This run uses the ASAP7 PDK with modified .lib files. The gates' delay, capacitance and power values were changed, so the results differ from those of the original ASAP7. The other PDK files (.lef, .gds, wire RC) are unchanged.

`src/rtl/ptr_sync_pkg.sv`:
```
// Shared constants and helpers for the multi-channel gray-pointer synchroniser.
package ptr_sync_pkg;

  localparam int SYNC_STAGES_MIN = 2;
  localparam int SYNC_STAGES_MAX = 4;
  localparam int NUM_CH_MAX      = 8;

  // Warm-up counter must hold the value SYNC_STAGES+1.
  function automatic int cnt_w(input int stages);
    return $clog2(stages + 2);
  endfunction

  // Gray to binary for the low w bits of g; bits at and above w must be zero.
  function automatic logic [31:0] g2b(input logic [31:0] g, input int w);
    logic [31:0] b;
    b = g;
    for (int i = 30; i >= 0; i--)
      if (i < w - 1) b[i] = b[i+1] ^ g[i];
    return b;
  endfunction

endpackage

```
`src/rtl/ptr_sync_chain.sv`:
```
// One W-bit, STAGES-deep synchroniser flop chain with asynchronous active-low reset.
module ptr_sync_chain #(
  parameter int W      = 5,
  parameter int STAGES = 2
) (
  input  logic         clk_i,
  input  logic         rst_ni,
  input  logic [W-1:0] d_i,
  output logic [W-1:0] q_o
);

  logic [STAGES-1:0][W-1:0] stage_q;

  always_ff @(posedge clk_i or negedge rst_ni) begin
    if (!rst_ni) stage_q <= '0;
    else         stage_q <= {stage_q[STAGES-2:0], d_i};
  end

  assign q_o = stage_q[STAGES-1];

endmodule

```
`src/rtl/ptr_sync_multi.sv`:
```
// Multi-channel gray-pointer synchroniser into wclk with warm-up tracking.
// Define PTR_SYNC_BIN_EN to build the binary, delta and advance outputs.
module ptr_sync_multi
  import ptr_sync_pkg::*;
#(
  parameter int ADDRSIZE    = 4,
  parameter int SYNC_STAGES = 2,
  parameter int NUM_CH      = 1
) (
  input  logic                           wclk,
  input  logic                           wrst_n,
  input  logic [NUM_CH*(ADDRSIZE+1)-1:0] rptr,
  output logic [NUM_CH*(ADDRSIZE+1)-1:0] wq_rptr,
  output logic [NUM_CH*(ADDRSIZE+1)-1:0] wq_rbin,
  output logic [NUM_CH*(ADDRSIZE+1)-1:0] wq_rdelta,
  output logic [NUM_CH-1:0]              wq_radv,
  output logic                           sync_valid
);

  localparam int PW = ADDRSIZE + 1;
  localparam int CW = cnt_w(SYNC_STAGES);
  localparam logic [CW-1:0] CNT_MAX = CW'(SYNC_STAGES + 1);

  logic [NUM_CH-1:0][PW-1:0] rptr_ch, gray_s;
  logic [CW-1:0]             cnt_q, cnt_d;

  assign rptr_ch = rptr;

  for (genvar c = 0; c < NUM_CH; c++) begin : g_ch
    ptr_sync_chain #(.W(PW), .STAGES(SYNC_STAGES)) u_chain (
      .clk_i  (wclk),
      .rst_ni (wrst_n),
      .d_i    (rptr_ch[c]),
      .q_o    (gray_s[c])
    );
  end

  assign wq_rptr = gray_s;

  // Saturating warm-up count: valid once the chain has flushed its reset zeros.
  always_comb begin
    cnt_d = cnt_q;
    if (cnt_q != CNT_MAX) cnt_d = cnt_q + CW'(1);
  end

  always_ff @(posedge wclk or negedge wrst_n) begin
    if (!wrst_n) cnt_q <= '0;
    else         cnt_q <= cnt_d;
  end

  assign sync_valid = (cnt_q == CNT_MAX);

`ifdef PTR_SYNC_BIN_EN
  logic [NUM_CH-1:0][PW-1:0] rbin_q, rbin_d, rdelta_q, rdelta_d;
  logic [NUM_CH-1:0]         radv_q, radv_d;

  // rbin tracks during warm-up so the first valid delta is against a real baseline.
  always_comb begin
    rbin_d   = '0;
    rdelta_d = '0;
    radv_d   = '0;
    for (int c = 0; c < NUM_CH; c++) begin
      rbin_d[c] = PW'(g2b(32'(gray_s[c]), PW));
      if (sync_valid) rdelta_d[c] = rbin_d[c] - rbin_q[c];
      radv_d[c] = |rdelta_d[c];
    end
  end

  always_ff @(posedge wclk or negedge wrst_n) begin
    if (!wrst_n) begin
      rbin_q   <= '0;
      rdelta_q <= '0;
      radv_q   <= '0;
    end else begin
      rbin_q   <= rbin_d;
      rdelta_q <= rdelta_d;
      radv_q   <= radv_d;
    end
  end

  assign wq_rbin   = rbin_q;
  assign wq_rdelta = rdelta_q;
  assign wq_radv   = radv_q;
`else
  assign wq_rbin   = '0;
  assign wq_rdelta = '0;
  assign wq_radv   = '0;
`endif

endmodule

```
`config.mk`:
```
export PLATFORM = asap7
export DESIGN_NAME = ptr_sync_multi
export DESIGN_NICKNAME = d
export VERILOG_FILES = /design/src/rtl/ptr_sync_pkg.sv /design/src/rtl/ptr_sync_chain.sv /design/src/rtl/ptr_sync_multi.sv
export SDC_FILE = /design/constraint.sdc
export NUM_CORES = 1
export LEC_CHECK = 0
export BC_NLDM_LIB_FILES = /design/modified/asap7sc7p5t_AO_RVT_FF_nldm_211120.lib /design/modified/asap7sc7p5t_INVBUF_RVT_FF_nldm_220122.lib /design/modified/asap7sc7p5t_OA_RVT_FF_nldm_211120.lib /design/modified/asap7sc7p5t_SIMPLE_RVT_FF_nldm_211120.lib /design/modified/asap7sc7p5t_SEQ_RVT_FF_nldm_220123.lib
export BUFFER_PORTS_ARGS = -buffer_cell BUFx2_ASAP7_75t_R
export CAP_MARGIN = 0
export CORE_AREA = 1.2 1.2 5.3 5.5
export CORNER = BC
export DETAILED_ROUTE_END_ITERATION = 12
export DIE_AREA = 0 0 6.5 6.7
export PLACE_DENSITY_LB_ADDON = 0.2
export RECOVER_POWER = 25
export REMOVE_ABC_BUFFERS = 1
export SLEW_MARGIN = 20
export SYNTH_ARGS = -nofsm -noshare
export SYNTH_HDL_FRONTEND = slang
export SYNTH_HIERARCHICAL = 1
export SYNTH_MINIMUM_KEEP_SIZE = 0
export SYNTH_SLANG_ARGS = --single-unit
```
`constraint.sdc`:
```
# times in ps, capacitances in fF
create_clock -name wclk -period 105 [get_ports wclk]
set_input_delay 26.25 -clock wclk [delete_from_list [all_inputs] [get_ports wclk]]
set_output_delay 26.25 -clock wclk [all_outputs]
set_load 2 [all_outputs]
```
`asap7_excerpts/config.mk`:
```
# From asap7/config.mk (excerpt)
# The design's config.mk overrides what is set with ?=.
export DONT_USE_CELLS          = *x1p*_ASAP7* *xp*_ASAP7*
export DONT_USE_CELLS          += SDF* ICG*
export IO_PLACER_H             ?= M4
export IO_PLACER_V             ?= M5
export PLACE_DENSITY ?= 0.60
export MIN_ROUTING_LAYER       ?= M2
export MIN_CLK_ROUTING_LAYER   ?= M4
export MAX_ROUTING_LAYER       ?= M7
```
`asap7_excerpts/tech.lef`:
```
# From asap7/lef/asap7_tech_1x_201209.lef (excerpt)
LAYER M2
  TYPE ROUTING ;
  DIRECTION HORIZONTAL ;
  WIDTH 0.018 ;
  PITCH 0.045 0.036 ;
END M2
LAYER M3
  TYPE ROUTING ;
  DIRECTION VERTICAL ;
  PITCH 0.036 ;
  WIDTH 0.018 ;
END M3
LAYER M4
  TYPE ROUTING ;
  DIRECTION HORIZONTAL ;
  PITCH 0.048 ;
  WIDTH 0.024 ;
END M4
LAYER M5
  TYPE ROUTING ;
  DIRECTION VERTICAL ;
  PITCH 0.048 ;
  WIDTH 0.024 ;
END M5
LAYER M6
  TYPE ROUTING ;
  DIRECTION HORIZONTAL ;
  PITCH 0.064 ;
  WIDTH 0.032 ;
END M6
LAYER M7
  TYPE ROUTING ;
  DIRECTION VERTICAL ;
  PITCH 0.064 ;
  WIDTH 0.032 ;
  TYPE ROUTING ;
  DIRECTION VERTICAL ;
END M7
# From asap7/lef/asap7sc7p5t_28_R_1x_220121a.lef (excerpt)
SITE asap7sc7p5t
  CLASS CORE ;
  SIZE 0.054 BY 0.270 ;
END asap7sc7p5t
```
`asap7_excerpts/setRC.tcl`:
```
# From asap7/setRC.tcl (excerpt)
# Resistance in kohm and capacitance in fF, per um of wire. Final timing uses extracted values instead.
set_layer_rc -layer M2 -resistance 4.62311E-02 -capacitance 1.84542E-01
set_layer_rc -layer M3 -resistance 3.63251E-02 -capacitance 1.53955E-01
set_layer_rc -layer M4 -resistance 2.03083E-02 -capacitance 1.89434E-01
set_layer_rc -layer M5 -resistance 1.93005E-02 -capacitance 1.71593E-01
set_layer_rc -layer M6 -resistance 1.18619E-02 -capacitance 1.76146E-01
set_layer_rc -layer M7 -resistance 1.25311E-02 -capacitance 1.47030E-01
set_wire_rc -signal -resistance 3.23151E-02 -capacitance 1.73323E-01
set_wire_rc -clock -resistance 5.13971E-02 -capacitance 1.44549E-01
```
`asap7_excerpts/modified/cells.lib`:
```
/* modified .lib: these are not the original PDK's values */
/* Excerpt of the modified library that the flow read. Cells: for some kinds of gate, the type with
   the most total area after synthesis (run 1). It also covers part of the worst setup path after
   synthesis (run 1). Delay tables are given for some arcs of that path, cut to the rows and columns
   near its slews and loads. The other tables are samples, cut to their first index points. All
   files have the units and conditions of the first. Other cells, attributes and tables are omitted.
   */
/* /design/modified/asap7sc7p5t_INVBUF_RVT_FF_nldm_220122.lib (modified) */
library (asap7sc7p5t_INVBUF_RVT_FF_nldm_211120) {
  delay_model : table_lookup;
  capacitive_load_unit (1,ff);
  leakage_power_unit : "1pW";
  time_unit : "1ps";
  voltage_unit : "1V";
  nom_voltage : 0.77;
  lu_table_template (delay_template_7x7_x1) {
    variable_1 : input_net_transition;
    variable_2 : total_output_net_capacitance;
  }
  power_lut_template (power_template_7x7_x1) {
    variable_1 : input_transition_time;
    variable_2 : total_output_net_capacitance;
  }
  cell (BUFx2_ASAP7_75t_R) {
    area : 0.0729;
    leakage_power () {
      value : 79.1505;
    }
    pin (Y) {
      direction : output;
      function : "A";
      timing () {
        related_pin : "A";
        timing_sense : positive_unate;
        timing_type : combinational;
        cell_rise (delay_template_7x7_x1) {
          index_1 ("5, 10");
          index_2 ("1.44, 2.88");
          values ( \
            "12.1913, 14.3885", \
            "13.6562, 15.8478" \
          );
        }
      }
      internal_power () {
        related_pin : "A";
        rise_power (power_template_7x7_x1) {
          index_1 ("5, 10, 20");
          index_2 ("1.44, 2.88, 5.76");
          values ( \
            "0.245585, 0.256792, 0.268687", \
            "0.238234, 0.247992, 0.259316", \
            "0.231992, 0.23881, 0.244876" \
          );
        }
      }
    }
    pin (A) {
      direction : input;
      capacitance : 0.55396;
    }
  }
  cell (INVx3_ASAP7_75t_R) {
    area : 0.0729;
    leakage_power () {
      value : 99.8056;
    }
    pin (Y) {
      direction : output;
      function : "!A";
      timing () {
        related_pin : "A";
        timing_sense : negative_unate;
        timing_type : combinational;
        cell_rise (delay_template_7x7_x1) {
          index_1 ("5, 10");
          index_2 ("1.44, 2.88");
          values ( \
            "4.59439, 5.99013", \
            "5.85526, 7.67854" \
          );
        }
      }
      internal_power () {
        related_pin : "A";
        rise_power (power_template_7x7_x1) {
          index_1 ("5, 10");
          index_2 ("1.44, 2.88, 5.76");
          values ( \
            "0.486884, 0.499923, 0.512583", \
            "0.474257, 0.48516, 0.496753" \
          );
        }
      }
    }
    pin (A) {
      direction : input;
      capacitance : 1.62634;
    }
  }
}
/* /design/modified/asap7sc7p5t_SIMPLE_RVT_FF_nldm_211120.lib (modified) */
library (asap7sc7p5t_SIMPLE_RVT_FF_nldm_250407) {
  lu_table_template (delay_template_7x7) {
    variable_1 : input_net_transition;
    variable_2 : total_output_net_capacitance;
  }
  cell (NAND2x2_ASAP7_75t_R) {
    area : 0.1458;
    cell_leakage_power : 83.2468;
    leakage_power () {
      value : 83.2468;
    }
    pin (Y) {
      direction : output;
      function : "(!A) + (!B)";
      timing () {
        related_pin : "A";
        timing_sense : negative_unate;
        timing_type : combinational;
        cell_rise (delay_template_7x7) {
          index_1 ("5, 10, 20");
          index_2 ("1.44, 2.88, 5.76");
          values ( \
            "9.55077, 12.0526, 16.909", \
            "11.5923, 14.1093, 18.9967", \
            "15.1592, 18.1721, 23.271" \
          );
        }
      }
    }
    pin (A) {
      direction : input;
      capacitance : 1.70026;
    }
    pin (B) {
      direction : input;
      capacitance : 1.79963;
    }
  }
  cell (NOR2x1_ASAP7_75t_R) {
    area : 0.08748;
    cell_leakage_power : 27.065;
    leakage_power () {
      value : 27.065;
    }
    pin (Y) {
      direction : output;
      function : "(!A * !B)";
      timing () {
        related_pin : "A";
        timing_sense : negative_unate;
        timing_type : combinational;
        cell_fall (delay_template_7x7) {
          index_1 ("10, 20, 40, 80");
          index_2 ("0.72, 1.44, 2.88");
          values ( \
            "10.4237, 12.6402, 16.9009", \
            "13.2453, 16.0549, 20.7672", \
            "17.0498, 20.7473, 26.8713", \
            "22.2161, 26.9663, 35.0517" \
          );
        }
      }
    }
    pin (A) {
      direction : input;
      capacitance : 0.81708;
    }
    pin (B) {
      direction : input;
      capacitance : 0.828143;
    }
  }
  cell (TIEHIx1_ASAP7_75t_R) {
    area : 0.04374;
    cell_leakage_power : 0.752416;
    leakage_power () {
      value : 0.752416;
    }
    pin (H) {
      direction : output;
      function : "1";
    }
  }
}
/* /design/modified/asap7sc7p5t_SEQ_RVT_FF_nldm_220123.lib (modified) */
library (asap7sc7p5t_SEQ_RVT_FF_nldm_220123) {
  lu_table_template (delay_template_7x7) {
    variable_1 : input_net_transition;
    variable_2 : total_output_net_capacitance;
  }
  power_lut_template (passive_power_template_7x1) {
    variable_1 : input_transition_time;
  }
  cell (DFFASRHQNx1_ASAP7_75t_R) {
    area : 0.37908;
    leakage_power () {
      value : 127.75;
    }
    pin (QN) {
      direction : output;
      function : "IQN";
      timing () {
        related_pin : "CLK";
        timing_sense : non_unate;
        timing_type : rising_edge;
        cell_rise (delay_template_7x7) {
          index_1 ("5, 10");
          index_2 ("2.88, 5.76, 11.52");
          values ( \
            "58.8079, 71.0989, 92.0069", \
            "60.7484, 73.0369, 93.9919" \
          );
        }
      }
    }
    pin (CLK) {
      direction : input;
      capacitance : 0.442774;
      internal_power () {
        when : "(!D * !RESETN * !SETN * !QN)";
        rise_power (passive_power_template_7x1) {
          index_1 ("5, 10");
          values ( \
            "0.458265, 0.451634" \
          );
        }
      }
    }
    pin (D) {
      direction : input;
      capacitance : 0.548618;
    }
    pin (RESETN) {
      direction : input;
      capacitance : 0.70656;
    }
    pin (SETN) {
      direction : input;
      capacitance : 1.02472;
    }
    ff (IQN,IQNN) {
      clear : "!SETN";
      clocked_on : "CLK";
      next_state : "!D";
      preset : "!RESETN";
    }
  }
}
```
The following results are with the modified .lib, not the original.
# [Cells and area after synthesis (run 1), for the excerpt's cell types]
[synth_cell_usage] cell_type="DFFASRHQNx1" count=12 area_um2=4.549
[synth_cell_usage] cell_type="BUFx2" count=16 area_um2=1.166
[synth_cell_usage] cell_type="INVx3" count=10 area_um2=0.729
[synth_cell_usage] cell_type="NAND2x2" count=1 area_um2=0.146
[synth_cell_usage] cell_type="NOR2x1" count=1 area_um2=0.087
[synth_cell_usage] cell_type="TIEHIx1" count=2 area_um2=0.087
[synth_cell_usage] cell_type="types not in the excerpt (3)" count=3 area_um2=0.190
[synth_cell_usage] cell_type="total" count=45 area_um2=6.955

# [Cell delays on the worst setup path before layout (run 1)]
# Ideal clock, no wire load.
[synth_path_start] path_kind="register to output" launch_clk_at_ps=0.0
[synth_path_arcs] cell_type="DFFASRHQNx1" pins="CLK -> QN" edges="rise -> rise" input_transition_ps=0.0 fanout=3 load_cap_fF=3.36 cell_delay_ps=58.9
[synth_path_arcs] cell_type="NOR2x1" pins="A -> Y" edges="rise -> fall" input_transition_ps=38.3 fanout=1 load_cap_fF=2.00 cell_delay_ps=22.7
[synth_capture] t_arrival_ps=81.6 t_required_ps=78.8 setup_slack_ps=-2.9

The following results are with the modified .lib, not the original.
==> results of run 1 <==
## worst reg2reg max path, stage by stage, from the launching register on
cell and delay [ps]:
DFFASRHQNx1 55, BUFx3 19, NAND2x1 11
## timing repair
item                       4_1_cts  5_1_grt
hold endpoints to repair        17        0
hold buffers                     6        0
resized for setup               10        0
setup endpoints to repair        6        6
pin swaps                        1        0
## cell type report
cell class                      instances  area [µm²]
Fill cell                              94        6.84
Sequential cell                        12        4.55
Timing Repair Buffer                   20        1.81
Tie cell                               23        1.01
Tap cell                               30       0.875
Inverter                               11       0.787
Multi-Input combinational cell          3       0.321
Clock buffer                            3       0.219
## per-layer routing
| metal | GRT usage, % | share of wire, % | vias up |
|---|---|---|---|
| M1 | - | - | 136 |
| M5 | 4.12 | 20 | 0 |
| M7 | 0 | 0 | - |
| M6 | 0 | 0 | 0 |
| M3 | 4.88 | 36 | 31 |
| M4 | 2.13 | 18 | 15 |
| M2 | 3.51 | 24 | 168 |
## logic make-up after synthesis
kind of cell | after synthesis
buffers and inverters | 27
and+or+nand+nor | 3
other | 3
DFF | 12
## worst max-delay path by stage
stage	startpoint	to	slack, ps	cells past startpoint
after floorplan	cnt_q[1]$_DFFE_PN0P_	sync_valid	-3	1
after detailed placement	cnt_q[1]$_DFFE_PN0P_	sync_valid	-2	2
after global placement	cnt_q[1]$_DFFE_PN0P_	sync_valid	-1	2
final	cnt_q[0]$_DFFE_PN0P_	sync_valid	-32	2
after CTS	cnt_q[0]$_DFFE_PN0P_	sync_valid	-33	2
after global routing	cnt_q[0]$_DFFE_PN0P_	sync_valid	-36	2
## synthesized netlist by cell type
cell and number:
BUFx2 16, DFFASRHQNx1 12, INVx3 10, TIEHIx1 2, INVx2 1, NAND2x1 1
NAND2x2 1, NOR2x1 1, TIELOx1 1
## stage by stage
step	instances	instance area (µm²)
6_report	102	9.56
5_1_grt	102	9.56
4_1_cts	102	9.56
3_5_place_dp	93	8.59
3_3_place_gp	93	8.59
2_1_floorplan	49	6.66
## registers in the layout (all words and copies together), names as in the netlist
name and flops:
g_ch.u_chain/stage_q 5, cnt_q 2, g_ch.u_chain/q_o 5
## power breakdown
group          total (mW)  leakage (nW)  switching [mW]  internal (mW)
Sequential          0.203         0.973         0.00467          0.199
Clock              0.0851         0.119          0.0431         0.0420
Combinational      0.0403          2.15          0.0205         0.0197
Total               0.329          3.24          0.0683          0.260
==> flow_summary.json, run 1 <==
{
  "max_cap_violations": 0,
  "synth_warnings": 33,
  "final_cell_mix": "BUFx2 (15), DFFASRHQNx1 (12), TIEHIx1 (12)",
  "vias": 350,
  "drc": 0,
  "grt_use_total_pct": 2.85,
  "violations": "setup timing",
  "period_needed_ps": 137,
  "synth_xor_xnor_area_share_pct": 0,
  "synth_cell_types": 9,
  "antenna_cells": 0,
  "drt_iter0_markers": 0,
  "final_core_util_pct": 58.3,
  "synth-seq-area-share_pct": 65.4,
  "io_buffers": 12,
  "hold_viol": 0,
  "routed_wl_um": 80,
  "syn_area_per_cell_um2": 0.155,
  "synthToLayoutAreaGrowth_pct": 37.5,
  "grt_first_pass_wirelength_um": 146,
  "wl_per_cell_um": 0.784,
  "dp_slack_ps": -2.23,
  "wl_m2_um": 19,
  "period_share_pct": 130,
  "ys_ff_latch": 12,
  "max_freq_ghz": 7.32,
  "r2r_setup_slack_ps": 4,
  "critPathMaxFanout": 2,
  "crit_buf_inv": 1,
  "worstSetupPathType": "register to output pin",
  "finClkSkew_ps": 0.0864,
  "cts_made_buffers": 3,
  "hpwlAfterDp_um": 67.5,
  "die_area_um2": 43.6,
  "worst_slack_ps": -31.6,
  "clk_pin_slew_ps": 12,
  "outcome": "finished, violations left",
  "timing.rr.end": "cnt_q[1]$_DFFE_PN0P_",
  "leakage_nw": 3.24,
  "cts-htree-levels": 1,
  "setup_tns_ps": -144,
  "grt_overflow_total": 0,
  "die_w_um": 6.50,
  "yosys-top-cells-area": "DFFASRHQNx1 (65%), BUFx2 (17%), INVx3 (10%)",
  "gp_congestion": 0.448,
  "synth-simple-area-share_pct": 4.61,
  "relSlewSlack_pct": 90.2,
  "cts_root_buf": "BUFx2",
  "grt_setup_unrepaired": "true",
  "path_cells": "NOR2x1 -> BUFx3",
  "maxSlewViolCount": 0,
  "fin_nets": 81,
  "clk_latency_ps": 26,
  "grt_start_max_net_pins": 13,
  "initial_core_util_pct": 42.4,
  "r2r-start": "cnt_q[1]$_DFFE_PN0P_",
  "layout-drive-gt1-share_pct": 48.6,
  "cp.required_ps": 79,
  "io_pins": 24,
  "mostFrequentLayoutCell": "BUFx2",
  "rows": 15,
  "power_density_nw_per_um2": 34400,
  "synth-compound-area-share_pct": 0,
  "tightestPinTransition_ps": 31.4,
  "m4_length_um": 14,
  "endpoint_kind": "output pin",
  "cpPeakStageDelay_ps": 55,
  "setup_viol": 6,
  "slowest_stage": "DFFASRHQNx1",
  "power.total_mw": 0.329,
  "ir_worst_vdd_uv": 7610,
  "synth_top_area_share_pct": 65.4,
  "via_per_inst": 3.43,
  "cts_max_path_buffers": 2,
  "synth_cells": 45,
  "cts_tree": "done",
  "cts_setup_buffers": 0,
  "first_pass_iters": 1,
  "synth_top_area_cell": "DFFASRHQNx1",
  "grt_pass1_vias": 393,
  "reg2reg_depth": 2,
  "startpoint_type": "register",
  "hold_class": "input port to async pin",
  "postRouteAntennaNets": 0,
  "cp.arrival_ps": 110,
  "wl_m3_um": 29,
  "synth-adder-area-share_pct": 0,
  "die_y_um": 6.70,
  "clock_sinks": 12,
  "hold_ws_ps": 2.05,
  "path_delay_family": "flip-flops",
  "synth_comb_area_leader": "buffers and inverters",
  "netlist_area_um2": 6.96,
  "design.core.area_um2": 16.4
}
Power figures use the tool's default switching activity.
==> inputs of run 2 (changes only) <==
--- a/config.mk
+++ b/config.mk
@@ -8,13 +8,16 @@
 export BC_NLDM_LIB_FILES = /design/modified/asap7sc7p5t_AO_RVT_FF_nldm_211120.lib /design/modified/asap7sc7p5t_INVBUF_RVT_FF_nldm_220122.lib /design/modified/asap7sc7p5t_OA_RVT_FF_nldm_211120.lib /design/modified/asap7sc7p5t_SIMPLE_RVT_FF_nldm_211120.lib /design/modified/asap7sc7p5t_SEQ_RVT_FF_nldm_220123.lib
 export BUFFER_PORTS_ARGS = -buffer_cell BUFx2_ASAP7_75t_R
 export CAP_MARGIN = 0
-export CORE_AREA = 1.2 1.2 5.3 5.5
+export CELL_PAD_IN_SITES_DETAIL_PLACEMENT = 0
+export CELL_PAD_IN_SITES_GLOBAL_PLACEMENT = 1
+export CORE_MARGIN = 1.2
+export CORE_UTILIZATION = 35
 export CORNER = BC
 export DETAILED_ROUTE_END_ITERATION = 12
-export DIE_AREA = 0 0 6.5 6.7
 export PLACE_DENSITY_LB_ADDON = 0.2
 export RECOVER_POWER = 25
 export REMOVE_ABC_BUFFERS = 1
+export SETUP_SLACK_MARGIN = 30.0
 export SLEW_MARGIN = 20
 export SYNTH_ARGS = -nofsm -noshare
 export SYNTH_HDL_FRONTEND = slang
The following results are with the modified .lib, not the original.
==> flow_summary.json, run 2 (same netlist as run 1, synthesis figures left out) <==
{
  "worst_slack_ps": -32.3,
  "first_pass_iters": 2,
  "grt_pass1_vias": 388,
  "endpoint_kind": "output pin",
  "cts-htree-levels": 1,
  "die_area_um2": 47.0,
  "slowest_stage": "DFFASRHQNx1",
  "p_sw_share_pct": 21.1,
  "power.total_mw": 0.331,
  "maxSlewViolCount": 0,
  "cts_made_buffers": 3,
  "mostFrequentLayoutCell": "BUFx2",
  "power_density_nw_per_um2": 34400,
  "worstSetupPathType": "register to output pin",
  "cts_root_buf": "BUFx2",
  "combPwrFrac_pct": 12.5,
  "clock_sinks": 12,
  "vias": 334,
  "grt_overflow_total": 0,
  "cts_max_path_buffers": 2,
  "hold_class": "input port to async pin",
  "outcome": "finished, violations left",
  "p_seq_share_pct": 61.4,
  "p_int_mw": 0.261,
  "leakage_nw": 3.34,
  "grt_first_pass_wirelength_um": 156,
  "layout-drive-gt1-share_pct": 48.6,
  "drc": 0,
  "fin_nets": 81,
  "antenna_cells": 0,
  "design.core.area_um2": 17.7,
  "relSlewSlack_pct": 89.9,
  "ir_worst_vdd_uv": 7790,
  "path_cells": "NOR2x1 -> BUFx3",
  "startpoint_type": "register",
  "setup_viol": 6,
  "die_w_um": 6.86,
  "clk_pin_slew_ps": 12,
  "max_cap_violations": 0,
  "io_pins": 24,
  "wl_per_cell_um": 0.814,
  "cp.arrival_ps": 111,
  "clk_latency_ps": 26,
  "grt_start_max_net_pins": 13,
  "period_share_pct": 131,
  "place_area_um2": 8.59,
  "cts_tree": "done",
  "crit_buf_inv": 1,
  "io_buffers": 12,
  "via_per_inst": 3.27,
  "critPathMaxFanout": 2,
  "drt_iter0_markers": 3,
  "n_fill_cell": 98,
  "cp.required_ps": 79,
  "max_freq_ghz": 7.28,
  "final_area_um2": 9.64,
  "hold_viol": 0,
  "die_y_um": 6.86,
  "violations": "setup timing",
  "final_cell_mix": "BUFx2 (15), DFFASRHQNx1 (12), TIEHIx1 (12)",
  "routed_wl_um": 83,
  "hpwlAfterDp_um": 68.3,
  "period_needed_ps": 137,
  "switchingPower_mw": 0.0699,
  "grt_setup_unrepaired": "true",
  "path_delay_family": "flip-flops",
  "gp_congestion": 0.457,
  "grt_use_total_pct": 2.67,
  "rows": 15,
  "tightestPinTransition_ps": 32.3,
  "clockPowerShare_pct": 26.1,
  "synthToLayoutAreaGrowth_pct": 38.6,
  "cpPeakStageDelay_ps": 55,
  "initial_core_util_pct": 39.3,
  "postRouteAntennaNets": 0,
  "finClkSkew_ps": 0.0666
}
run 2: cell count changes in the layout (fill, tap and decap cells not counted):
cell    before  now
BUFx3        4    3
BUFx6f       4    5
INVx2        1    0
INVx3       10   11
run 2: per-stage QoR:
stage / hold slack, ps / utilization, % / instances / setup TNS (ps) / setup slack, ps
floorplan: 4.78 / - / 49 / -2.88 / -2.88
global placement: 24.1 / 48.5 / 93 / -1.13 / -1.13
detailed placement: 24.1 / 48.5 / 93 / -2.85 / -2.85
CTS: 1.97 / 54.4 / 102 / -150 / -33.2
global route: 3.11 / 54.4 / 102 / -171 / -37.3
finish: 2.56 / 54.4 / 102 / -146 / -32.3
run 2: power by group through the flow:
| stage | logic (mW) | clock network [mW] | registers, mW |
|---|---|---|---|
| 2_1_floorplan | 0.0165 | 0 | 0.207 |
| 3_3_place_gp | 0.0291 | 0 | 0.207 |
| 3_5_place_dp | 0.0292 | 0 | 0.207 |
| 4_1_cts | 0.0409 | 0.0887 | 0.203 |
| 5_1_grt | 0.0444 | 0.0957 | 0.203 |
| 6_report | 0.0413 | 0.0864 | 0.203 |
run 2: worst paths after layout:
check | from | to | slack, ps | depth (start not counted)
setup / recovery | cnt_q[0]$_DFFE_PN0P_ | sync_valid | -32 | 2
hold / removal | wrst_n | g_ch[0].u_chain/q_o[4]$_DFF_PN0_ | 3 | 2
setup reg to reg | cnt_q[0]$_DFFE_PN0P_ | cnt_q[1]$_DFFE_PN0P_ | 4 | 2
hold reg to reg | g_ch[0].u_chain/stage_q[3]$_DFF_PN0_ | g_ch[0].u_chain/q_o[3]$_DFF_PN0_ | 42 | 1
max in group asynchronous | wrst_n | cnt_q[1]$_DFFE_PN0P_ | 91 | 2
min in group wclk | rptr[1] | g_ch[0].u_chain/stage_q[1]$_DFF_PN0_ | 5 | 2
run 2: layer usage:
layer | track usage [%] | wire length (µm)
M7 | 0 | 0
M6 | 0 | 0
M5 | 2.46 | 7
M4 | 2.40 | 14
M3 | 4.53 | 31
M2 | 4.08 | 29
run 2: cell type report:
class	instances	area, µm²	share of cell area [%]
clock buffers	3	0.219	2.27
repair buffers	20	1.87	19.4
flip-flops and latches	12	4.55	47.2
well taps	30	0.875	9.08
multi-input cells	3	0.321	3.33
tie cells	23	1.01	10.4
inverters	11	0.802	8.32
run 2: timing repair:
| action | CTS | global route |
|---|---|---|
| setup buffers | 0 | 0 |
| pin swaps | 2 | 0 |
| hold endpoints to repair | 17 | 0 |
| endpoints found under the setup margin | 13 | 13 |
| hold buffers | 6 | 0 |
| gates cloned | 0 | 0 |
| resized for setup | 12 | 0 |
==> inputs of run 3 (changes only) <==
--- a/config.mk
+++ b/config.mk
@@ -11,13 +11,12 @@
 export CELL_PAD_IN_SITES_DETAIL_PLACEMENT = 0
 export CELL_PAD_IN_SITES_GLOBAL_PLACEMENT = 1
 export CORE_MARGIN = 1.2
-export CORE_UTILIZATION = 35
+export CORE_UTILIZATION = 38
 export CORNER = BC
 export DETAILED_ROUTE_END_ITERATION = 12
 export PLACE_DENSITY_LB_ADDON = 0.2
 export RECOVER_POWER = 25
 export REMOVE_ABC_BUFFERS = 1
-export SETUP_SLACK_MARGIN = 30.0
 export SLEW_MARGIN = 20
 export SYNTH_ARGS = -nofsm -noshare
 export SYNTH_HDL_FRONTEND = slang
==> constraint.sdc (replaced) <==
# times in ps, capacitances in fF
create_clock -name wclk -period 165 [get_ports wclk]
set_input_delay 41.25 -clock wclk [delete_from_list [all_inputs] [get_ports wclk]]
set_output_delay 41.25 -clock wclk [all_outputs]
set_load 2 [all_outputs]
The following results are with the modified .lib, not the original.
==> flow_summary.json, run 3 (same netlist as run 1, synthesis figures left out) <==
{
  "dp_slack_ps": 29.3,
  "drc": 0,
  "worstSetupPathType": "register to output pin",
  "die_y_um": 6.68,
  "power.total_mw": 0.204,
  "wl_m2_um": 18,
  "final_core_util_pct": 51.6,
  "cpPeakStageDelay_ps": 55,
  "cts-htree-levels": 1,
  "p_int_mw": 0.160,
  "max_freq_ghz": 6.48,
  "clockPowerShare_pct": 27.2,
  "relSlewSlack_pct": 90.0,
  "antenna_cells": 0,
  "wl_m3_um": 36,
  "cts_max_path_buffers": 2,
  "finClkSkew_ps": 0.136,
  "ir_worst_vdd_uv": 4790,
  "rows": 15,
  "cts_resized": 0,
  "drt_iter0_markers": 14,
  "mostFrequentLayoutCell": "BUFx2",
  "tightestPinTransition_ps": 32.1,
  "maxSlewViolCount": 0,
  "hold_ws_ps": 6.27,
  "path_cells": "NOR2x1 -> BUFx2",
  "cp.required_ps": 124,
  "stdcell_count": 96,
  "grt_setup_unrepaired": "false",
  "period_share_pct": 93.6,
  "m4_length_um": 21,
  "final_cell_mix": "BUFx2 (15), DFFASRHQNx1 (12), TIEHIx1 (12)",
  "routed_wl_um": 84,
  "die_w_um": 6.68,
  "initial_core_util_pct": 40.8,
  "cts_made_buffers": 3,
  "grt_first_pass_wirelength_um": 150,
  "wl_per_cell_um": 0.875,
  "via_per_inst": 3.45,
  "startpoint_type": "register",
  "post-place-cells": 91,
  "layout-drive-gt1-share_pct": 43.9,
  "p_sw_share_pct": 21.4,
  "clock_sinks": 12,
  "synthToLayoutAreaGrowth_pct": 26.6,
  "worst_slack_ps": 10.6,
  "grt_use_total_pct": 2.84,
  "final_area_um2": 8.81,
  "switchingPower_mw": 0.0436,
  "hpwlAfterDp_um": 70.4,
  "die_area_um2": 44.6,
  "cts_tree": "done",
  "period_needed_ps": 154,
  "cts_root_buf": "BUFx2",
  "leakage_nw": 2.62,
  "endpoint_kind": "output pin",
  "n_fill_cell": 99,
  "design.core.area_um2": 17.1,
  "place_area_um2": 8.41,
  "grt_pass1_vias": 400,
  "cp.arrival_ps": 113,
  "crit_buf_inv": 1,
  "hold_viol": 0,
  "outcome": "finished, final reports clean",
  "clk_pin_slew_ps": 13,
  "path_delay_family": "flip-flops",
  "vias": 331,
  "max_cap_violations": 0,
  "setup_viol": 0,
  "fin_nets": 75,
  "grt_start_max_net_pins": 13,
  "slowest_stage": "DFFASRHQNx1",
  "setup_tns_ps": 0,
  "grt_overflow_total": 0,
  "io_buffers": 12,
  "p_seq_share_pct": 63.6,
  "hold_class": "input port to async pin",
  "postRouteAntennaNets": 0,
  "io_pins": 24,
  "power_density_nw_per_um2": 23100,
  "first_pass_iters": 2,
  "combPwrFrac_pct": 9.2,
  "clk_latency_ps": 27,
  "critPathMaxFanout": 2,
  "gp_congestion": 0.461
}
-- run 3: changes by cell type in the layout (fill, tap and decap cells not counted) --
cell    delta
BUFx6f     -5
INVx2      +1
INVx3      -1
BUFx3      -1
-- run 3: worst register-to-register path, stage by stage, from the launching register on --
cell         delay (ps)
DFFASRHQNx1          55
BUFx3                19
NAND2x1              12
-- run 3: per-layer routing --
metal	global-route usage (%)	up-vias	part of all wire (%)
M1	-	124	-
M2	3.83	165	21
M3	5.10	30	43
M4	2.81	12	25
M5	2.59	0	9.5
M6	0	0	0
M7	0	-	0
-- run 3: path summary, 6_finish.rpt --
check                                                       end  slack, ps  cells past startpoint                            startpoint
max                                                  sync_valid         11                      2                  cnt_q[1]$_DFFE_PN0P_
min                            g_ch[0].u_chain/q_o[3]$_DFF_PN0_          6                      1                                wrst_n
max reg2reg                                cnt_q[1]$_DFFE_PN0P_         63                      2                  cnt_q[1]$_DFFE_PN0P_
min reg2reg                    g_ch[0].u_chain/q_o[0]$_DFF_PN0_         42                      1  g_ch[0].u_chain/stage_q[0]$_DFF_PN0_
max in group asynchronous                  cnt_q[0]$_DFFE_PN0P_        147                      1                                wrst_n
min in group wclk          g_ch[0].u_chain/stage_q[2]$_DFF_PN0_          9                      1                               rptr[2]
-- run 3: layout make-up --
class / count / area, µm² / share of cell area [%]
Clock buffer: 3 / 0.219 / 2.48
Inverter: 11 / 0.787 / 8.94
Tap cell: 30 / 0.875 / 9.93
Timing Repair Buffer: 14 / 1.05 / 11.9
Sequential cell: 12 / 4.55 / 51.7
Tie cell: 23 / 1.01 / 11.4
Multi-Input combinational cell: 3 / 0.321 / 3.64
-- run 3: power groups by stage --
stage	logic, mW	registers (mW)	clock network (mW)
3_3_place_gp	0.0185	0.132	0
5_1_grt	0.0207	0.130	0.0603
3_5_place_dp	0.0186	0.132	0
4_1_cts	0.0186	0.129	0.0571
2_1_floorplan	0.0105	0.132	0
6_report	0.0188	0.129	0.0554
-- run 3: what timing repair did --
item	CTS	global route
setup endpoints to repair	1	1
setup buffers	1	1
hold buffers	0	0
